$ cat src/rtl/rv_pkg.sv
// Shared RISC-V datapath types and constants for the integer register file.
// Register index names, address/data typedefs and reset defaults for sp/gp.
package rv_pkg;

  localparam int unsigned XLEN   = 32;
  localparam int unsigned REG_AW = 5;

  typedef logic [XLEN-1:0]   xlen_t;
  typedef logic [REG_AW-1:0] reg_addr_t;

  localparam reg_addr_t X0 = 5'd0;
  localparam reg_addr_t RA = 5'd1;
  localparam reg_addr_t SP = 5'd2;
  localparam reg_addr_t GP = 5'd3;

  localparam xlen_t SP_INIT_DEFAULT = 32'h0000_0FFC;
  localparam xlen_t GP_INIT_DEFAULT = 32'h0000_0000;

endpackage

$ cat src/rtl/rf_read_port.sv
// One combinational register-file read port: address decode and x0 forcing.
// With REGFILE_WR_BYPASS_EN defined, BYPASS=1 instances forward a same-cycle write.
module rf_read_port
  import rv_pkg::*;
#(
  parameter int unsigned XLEN  = rv_pkg::XLEN,
  parameter int unsigned NREGS = 32
`ifdef REGFILE_WR_BYPASS_EN
  ,
  parameter bit          BYPASS = 1'b1
`endif
) (
  input  logic [NREGS-1:0][XLEN-1:0] regs,
  input  logic [REG_AW-1:0]          addr,
`ifdef REGFILE_WR_BYPASS_EN
  input  logic                       we,
  input  logic [REG_AW-1:0]          wa,
  input  logic [XLEN-1:0]            wd,
`endif
  output logic [XLEN-1:0]            rd
);

  always_comb begin
    rd = regs[addr];
`ifdef REGFILE_WR_BYPASS_EN
    if (BYPASS && we && (wa != X0) && (addr == wa)) begin
      rd = wd;
    end
`endif
    // x0 forcing is applied last so nothing, bypass included, can override it
    if (addr == X0) begin
      rd = '0;
    end
  end

endmodule

$ cat src/rtl/reg_file_wd3.sv
// RISC-V 32x32 integer register file fed by the WD3-source write-back mux.
// Optional write-first forwarding on rd1/rd2: define REGFILE_WR_BYPASS_EN.
module reg_file_wd3
  import rv_pkg::*;
#(
  parameter int unsigned XLEN    = rv_pkg::XLEN,
  parameter int unsigned NREGS   = 32,
  parameter logic [XLEN-1:0] SP_INIT = SP_INIT_DEFAULT,
  parameter logic [XLEN-1:0] GP_INIT = GP_INIT_DEFAULT
) (
  input  logic            clk,
  input  logic            rst_n,
  input  logic            we3,
  input  logic [4:0]      a1,
  input  logic [4:0]      a2,
  input  logic [4:0]      a3,
  input  logic [XLEN-1:0] wd3,
  output logic [XLEN-1:0] rd1,
  output logic [XLEN-1:0] rd2,
  input  logic [4:0]      dbg_a,
  output logic [XLEN-1:0] dbg_rd,
  output logic [15:0]     wr_cnt
);

  logic [NREGS-1:0][XLEN-1:0] regs;

  always_ff @(posedge clk or negedge rst_n) begin
    if (!rst_n) begin
      for (int unsigned i = 0; i < NREGS; i++) begin
        regs[i] <= '0;
      end
      regs[SP] <= SP_INIT;
      regs[GP] <= GP_INIT;
      wr_cnt   <= '0;
    end else if (we3 && (a3 != X0)) begin
      regs[a3] <= wd3;
      wr_cnt   <= wr_cnt + 16'd1;
    end
  end

  rf_read_port #(
    .XLEN  (XLEN),
    .NREGS (NREGS)
  ) u_rs1 (
    .regs (regs),
    .addr (a1),
`ifdef REGFILE_WR_BYPASS_EN
    .we   (we3),
    .wa   (a3),
    .wd   (wd3),
`endif
    .rd   (rd1)
  );

  rf_read_port #(
    .XLEN  (XLEN),
    .NREGS (NREGS)
  ) u_rs2 (
    .regs (regs),
    .addr (a2),
`ifdef REGFILE_WR_BYPASS_EN
    .we   (we3),
    .wa   (a3),
    .wd   (wd3),
`endif
    .rd   (rd2)
  );

  rf_read_port #(
    .XLEN   (XLEN),
    .NREGS  (NREGS)
`ifdef REGFILE_WR_BYPASS_EN
    ,
    .BYPASS (1'b0)
`endif
  ) u_dbg (
    .regs (regs),
    .addr (dbg_a),
`ifdef REGFILE_WR_BYPASS_EN
    .we   (1'b0),
    .wa   (5'd0),
    .wd   ('0),
`endif
    .rd   (dbg_rd)
  );

endmodule

$ cat config.mk
export PLATFORM = asap7
export DESIGN_NAME = reg_file_wd3
export DESIGN_NICKNAME = d
export VERILOG_FILES = /design/src/rtl/rv_pkg.sv /design/src/rtl/rf_read_port.sv /design/src/rtl/reg_file_wd3.sv
export SDC_FILE = /design/constraint.sdc
export NUM_CORES = 2
export LEC_CHECK = 0
export ABC_AREA = 1
export BUFFER_PORTS_ARGS = -buffer_cell BUFx2_ASAP7_75t_R
export CAP_MARGIN = 40
export CELL_PAD_IN_SITES_DETAIL_PLACEMENT = 1
export CELL_PAD_IN_SITES_GLOBAL_PLACEMENT = 1
export CORE_MARGIN = 1.2
export CORE_UTILIZATION = 50
export CORNER = BC
export CTS_BUF_LIST = BUFx4_ASAP7_75t_R BUFx8_ASAP7_75t_R
export CTS_CLUSTER_DIAMETER = 30
export DETAILED_ROUTE_END_ITERATION = 8
export GPL_TIMING_DRIVEN = 0
export PLACE_DENSITY = 0.84
export RECOVER_POWER = 100
export SETUP_SLACK_MARGIN = 40.0
export SLEW_MARGIN = 5
export SYNTH_ARGS = -nofsm -noshare
export SYNTH_HDL_FRONTEND = slang
export SYNTH_HIERARCHICAL = 1
export SYNTH_MINIMUM_KEEP_SIZE = 0
export SYNTH_SLANG_ARGS = --single-unit
$ cat constraint.sdc
# times in ps, capacitances in fF
create_clock -name clk -period 240 [get_ports clk]
set_clock_uncertainty 20 [all_clocks]
set_input_delay 12 -clock clk [delete_from_list [all_inputs] [get_ports clk]]
set_output_delay 12 -clock clk [all_outputs]
set_load 0.5 [all_outputs]
# ---- Word level (Yosys, flattened, before mapping)
# Cells that the tools add are included.
dict set report word_totals {
  in_bits 55
  output_inout_bits 112
  reg_bits 1040
}
dict set report classes {
  n_lt_le_gt_ge 5
  reduce_logical 6
  n_mux 12
  addsub 1
}
# operator count
set ops {}
lappend ops {{bitwise mux 1024 bit} 1}
lappend ops {{binary-select mux 32 bit (select 5 bit)} 3}
lappend ops {{2-to-1 mux 32 bit} 7}
lappend ops {{demux 32 bit (select 5 bit)} 1}
lappend ops {{less-than comparator 5 x 6 -> 1 bit, second input constant} 4}
lappend ops {{adder 16 x 1 -> 16 bit, second input constant} 1}
lappend ops {{logical NOT 5 bit} 3}
lappend ops {{greater-or-equal comparator 5 x 1 -> 1 bit, second input constant} 1}
lappend ops {{nonzero test 5 bit} 1}
lappend ops {{logical AND 1 bit} 2}

# ---- Depth between registers and ports, before layout
dict set report depth {
  ltp_word 5
  mapped_depth 10
}

# ---- Hierarchy
# The synthesis kept the hierarchy.
# mod instances cells_per_inst area_each_um2
set by_module_without_submodules {}
lappend by_module_without_submodules {rf_read_port 3 2220 228.323}
lappend by_module_without_submodules {reg_file_wd3 1 4454 643.692}

# ---- Worst setup path before layout
# OpenSTA, ideal clock, no wires.
dict set report synth_timing {
  path_type {reg-to-reg}
  start {register wr_cnt[4]}
  end {register wr_cnt[7]}
  arrival_time_ps 157.8
  stages_incl_launch_ff 8
  required_ps 205.3
  n_path_buf 1
  setup_slack_ps 47.5
  synth_period_minus_slack_ps 192.5
  cell_sequence {DFFASRHQNx1 -> BUFx2 -> NOR2x1 -> NAND2x1 -> NOR2x1 -> INVx1 -> NOR2x1 -> XOR2x2}
}
dict set report synth_via {
  elab_chain_cells 1
}
# element line
set synth_rtl {}
lappend synth_rtl {{start: declaration} reg_file_wd3.sv:22} ;# output logic [15:0] wr_cnt
lappend synth_rtl {{start signal: assignment} reg_file_wd3.sv:37} ;# wr_cnt <= wr_cnt + 16'd1;
lappend synth_rtl {{adder 16 x 1 -> 16 bit} reg_file_wd3.sv:37}
# No other way between the ends.
# A chain may end at the register's enable or synchronous reset.

# ---- Worst setup path after layout
dict set report layout_timing {
  start {register regs[656] (netlist bit)}
  end {output rd2[16]}
}
dict set report layout_via {
  elab_chain_cells 3
}
# element line
set layout_rtl {}
lappend layout_rtl {{start: declaration} reg_file_wd3.sv:25} ;# logic [NREGS-1:0][XLEN-1:0] regs;
lappend layout_rtl {{start signal: indexed assignment} reg_file_wd3.sv:36} ;# regs[a3] <= wd3;
lappend layout_rtl {{binary-select mux 32 bit (select 5 bit)} rf_read_port.sv:24} ;# rd = regs[addr];
lappend layout_rtl {{2-to-1 mux 32 bit (not written as such)} rf_read_port.sv:24}
lappend layout_rtl {{2-to-1 mux 32 bit} rf_read_port.sv:31} ;# if (addr == X0) begin
lappend layout_rtl {{end: declaration} reg_file_wd3.sv:19} ;# output logic [XLEN-1:0] rd2,
# No other way between the ends. The select of a mux whose other input is x is not followed.

==> results summary <==
The placer congestion estimate came out at 0.740. In this run the worst path has a maximum fanout of 4. The capturing element type of the critical path is a primary output.

The average size of a mapped cell came out at 0.120 um^2. The worst hold path terminates at regs[1013]$_DFFE_PN0P_. The endpoint identified for the worst register-to-register timing path is wr_cnt[12]$_DFFE_PN0P_. The number of primary I/O pins is 167. The worst pin sits at a relative slew slack of -37.0%. The remaining routing DRC violations is 0. The final count of pins violating max slew was 214. Global routing consumed, over all layers together, 24.1% of the routing resources.

The first global-routing pass estimated 79400 um of wire. For the worst setup path, the data required time is 208 ps. The total clock buffers created by CTS is 131. The maximum buffer depth of the clock tree is 3. The area share of the leading cell type in the synthesized netlist came out at 28.8%. The area growth from synthesis to layout is 10.6%.

After detailed routing, the average wire length per cell comes to 4.53 um. The async set or reset register ratio after synthesis is 100%. The share of layout cells above drive strength 1 is 18.4%. The number of library cell types mapped by synthesis is 30.

The count of mapped cells out of synthesis came out at 11100. The via count of the first global-routing pass is 103000. The HPWL after detailed placement is 47200 um. The initial utilization of the core area, before any placement, comes to 50.3%. The floorplan step defined a die boundary enclosing 2910 um^2. The count of inserted antenna diode cells came out at 0. The combined area of all synthesized cells is 1330 um^2. In the final design database the tool counted 12900 nets. The die outline width came out at 53.9 um. The detailed-route vias per instance came out at 8.93. TritonCTS built the clock tree. The biggest area contributor in the post-synthesis netlist is DFFASRHQNx1. The setup slack of the worst register-to-register path came out at 35 ps.

Setup repair after global routing could not meet its margin everywhere. The count of yosys warnings during synthesis came out at 35. Summed over all layers, the global routing overflow is 0.

Grouping stages by cell kind, the critical path spends the most delay in compound AO/OA/AOI/OAI gates. The worst hold path begins at wd3[21]. Setup violations remaining at the end of the flow were counted as 469. Yosys attributes the largest share of cell area to DFFASRHQNx1 29%, NOR2x1 15%, OAI21x1 15%, AOI21x1 11%, NAND2x1 8.8%. The most common cell in the synthesized netlist is NOR2x1. The routed design has 61100 um of wire. The worst hold path belongs to the class input port to register. After floorplanning, the core was sized to cover 2640 um^2. Detailed routing inserted a total of 121000 vias. Measured along the y axis, the die boundary spans 53.9 um. The TritonCTS sink count is 1008.

The clock-pin slew on the worst setup and hold paths is 13 ps. Subtracting the final worst setup slack from the clock period gives 300 ps. The minimum setup slack after placement is -42.4 ps. Entering global routing, the biggest net connects 100 pins. The final worst-path setup slack is -60.1 ps. The category of the most critical setup path is register to primary output. Walking the worst path, the cells encountered are INVx2, NAND2x1, AOI21x1, OAI21x1, AOI21x1, OAI21x1, AOI21x1, BUFx3. Together, buffers and inverters on the worst path number 2.

The worst hold path depth came out at 7. After synthesis, the most frequently instantiated cells are 2315 x NOR2x1, 1657 x OAI21x1, 1335 x NAND2x1, 1252 x AOI21x1, 1163 x INVx1. The run finished, with violations left. The overall power of the completed layout is 23.8 mW. Clock tree synthesis selected as its root buffer the cell BUFx8. The final reports fail on slew limit, setup timing. The insertion delay to the later sink of the worst-skew pair is 88 ps. Summed over all cells, the static leakage comes to 746 nW. The critical path's largest stage delay is 44 ps. In this run, the number of DRC markers left after iteration 0 of detailed routing was 2312. The actual slew at the worst max-slew pin came out at 438 ps. The H-tree generated during clock tree synthesis spans 4 levels.

The worst reg2reg path depth is 5. The flip-flop and latch count after synthesis is 1008. The startpoint identified for the worst register-to-register timing path is wr_cnt[1]$_DFFE_PN0P_. The count of buffers added on input and output ports is 152. The post-synthesis sequential area ratio is 28.8%. The worst setup path is launched from a register. The data arrival time at the worst-slack endpoint came out at 268 ps. The number of iterations in the first detailed-routing pass is 6.

At the end of the flow the core is filled with cells to 55.7%. The largest vdd supply drop is 5440 uV. The power density relative to cell area came out at 16200 nW/um^2. The number of hold violations in the final report is 0. The maximum frequency from static timing analysis came out at 3330 MHz. The post-route setup TNS came out at -10063 ps. The max-cap violation count is 0. The cell with the largest stage delay on the worst path is DFFASRHQNx1.

In the finished design, the share of the clock period the worst path needs comes to 125%. The prevailing post-synth register cell is DFFASRHQNx1. After floorplanning, the core was divided into 190 placement rows. The depth of the critical timing path with buffers and inverters included came out at 8. The dominant cell type by count on the critical path is AOI21x1. The post-route antenna net violation count is 0.
-- placed cells by master, fill, tap and decap left out, drive strengths merged --
master	instances
AND2	40
AND3	11
AND4	3
AO21	1066
AOI21	1252
BUF	1625
DFFASRHQN	1008
INV	1221
NAND2	1366
NAND3	6
NOR2	2379
NOR3	38
OA21	108
OAI21	1657
OR2	36
TIEHI	1008
TIELO	96
XOR2	12
-- through the flow --
| step | instances | area, um^2 | hold WS (ps) |
|---|---|---|---|
| finish | 13500 | 1470 | 13.8 |
| detailed placement | 13000 | 1410 | 2.46 |
| floorplan | 12200 | 1380 | -33.8 |
| CTS | 13500 | 1470 | 0.0453 |
| global route | 13500 | 1470 | 8.56 |
| global placement | 12900 | 1400 | 27.3 |
-- tightest hold or removal path, delay by kind of cell --
kind	cells	cell delay, ps
AO/OA/AOI/OAI	1	14
AND/OR/NAND/NOR	1	10
buffers and inverters	5	95
-- report_power, final --
part | switching (mW) | internal [mW]
clock network | 2.69 | 3.45
logic | 7.12 | 3.50
registers | 0.519 | 6.54
-- registers in the layout, indices dropped and copies added (netlist names) --
name	count
regs	992
wr_cnt	16
-- worst max path at each step --
stage / from / to / slack [ps]
2_1_floorplan: wr_cnt[4]$_DFFE_PN0P_ / wr_cnt[7]$_DFFE_PN0P_ / 48
3_3_place_gp: rst_n / regs[68]$_DFFE_PN1P_ / -1856
3_5_place_dp: rst_n / regs[68]$_DFFE_PN1P_ / -42
4_1_cts: regs[942]$_DFFE_PN0P_ / rd1[14] / -69
5_1_grt: regs[656]$_DFFE_PN0P_ / rd2[16] / -68
6_report: regs[656]$_DFFE_PN0P_ / rd2[16] / -60
-- logic make-up after synthesis --
logic type | synth area share, %
xor gates and xnor gates | 0.145
DFF | 28.8
and+or+nand+nor | 26.2
buffers and inverters | 11.5
AOI/OAI and AO/OA | 33.4
other | 0.00658
-- layout make-up --
cell class	instances	area, um^2
Timing Repair Buffer	482	39.3
Clock buffer	193	31.9
Clock inverter	41	2.83
Inverter	1180	58.5
Fill cell	20100	1170
Sequential cell	1008	382
Buffer	950	97.7
Tap cell	572	16.7
Multi-Input combinational cell	7974	792
Tie cell	1104	48.3
-- what timing repair did --
item / in CTS / in global routing
setup buffers: 60 / 33
hold buffers: 210 / 0
endpoints found under the hold margin: 1368 / 0
gates cloned: 0 / 16
pin swaps: 290 / 174
endpoints found under the setup margin: 119 / 687
-- layer usage --
metal	vias to the layer above	GRT usage [%]	wire length, um
M4	2621	15.7	12200
M5	247	11.2	4720
M7	-	0.723	214
M3	13700	46.8	27900
M1	37800	-	-
M6	61	0.503	353
M2	66200	44.9	15700
Power figures use the tool's default switching activity.
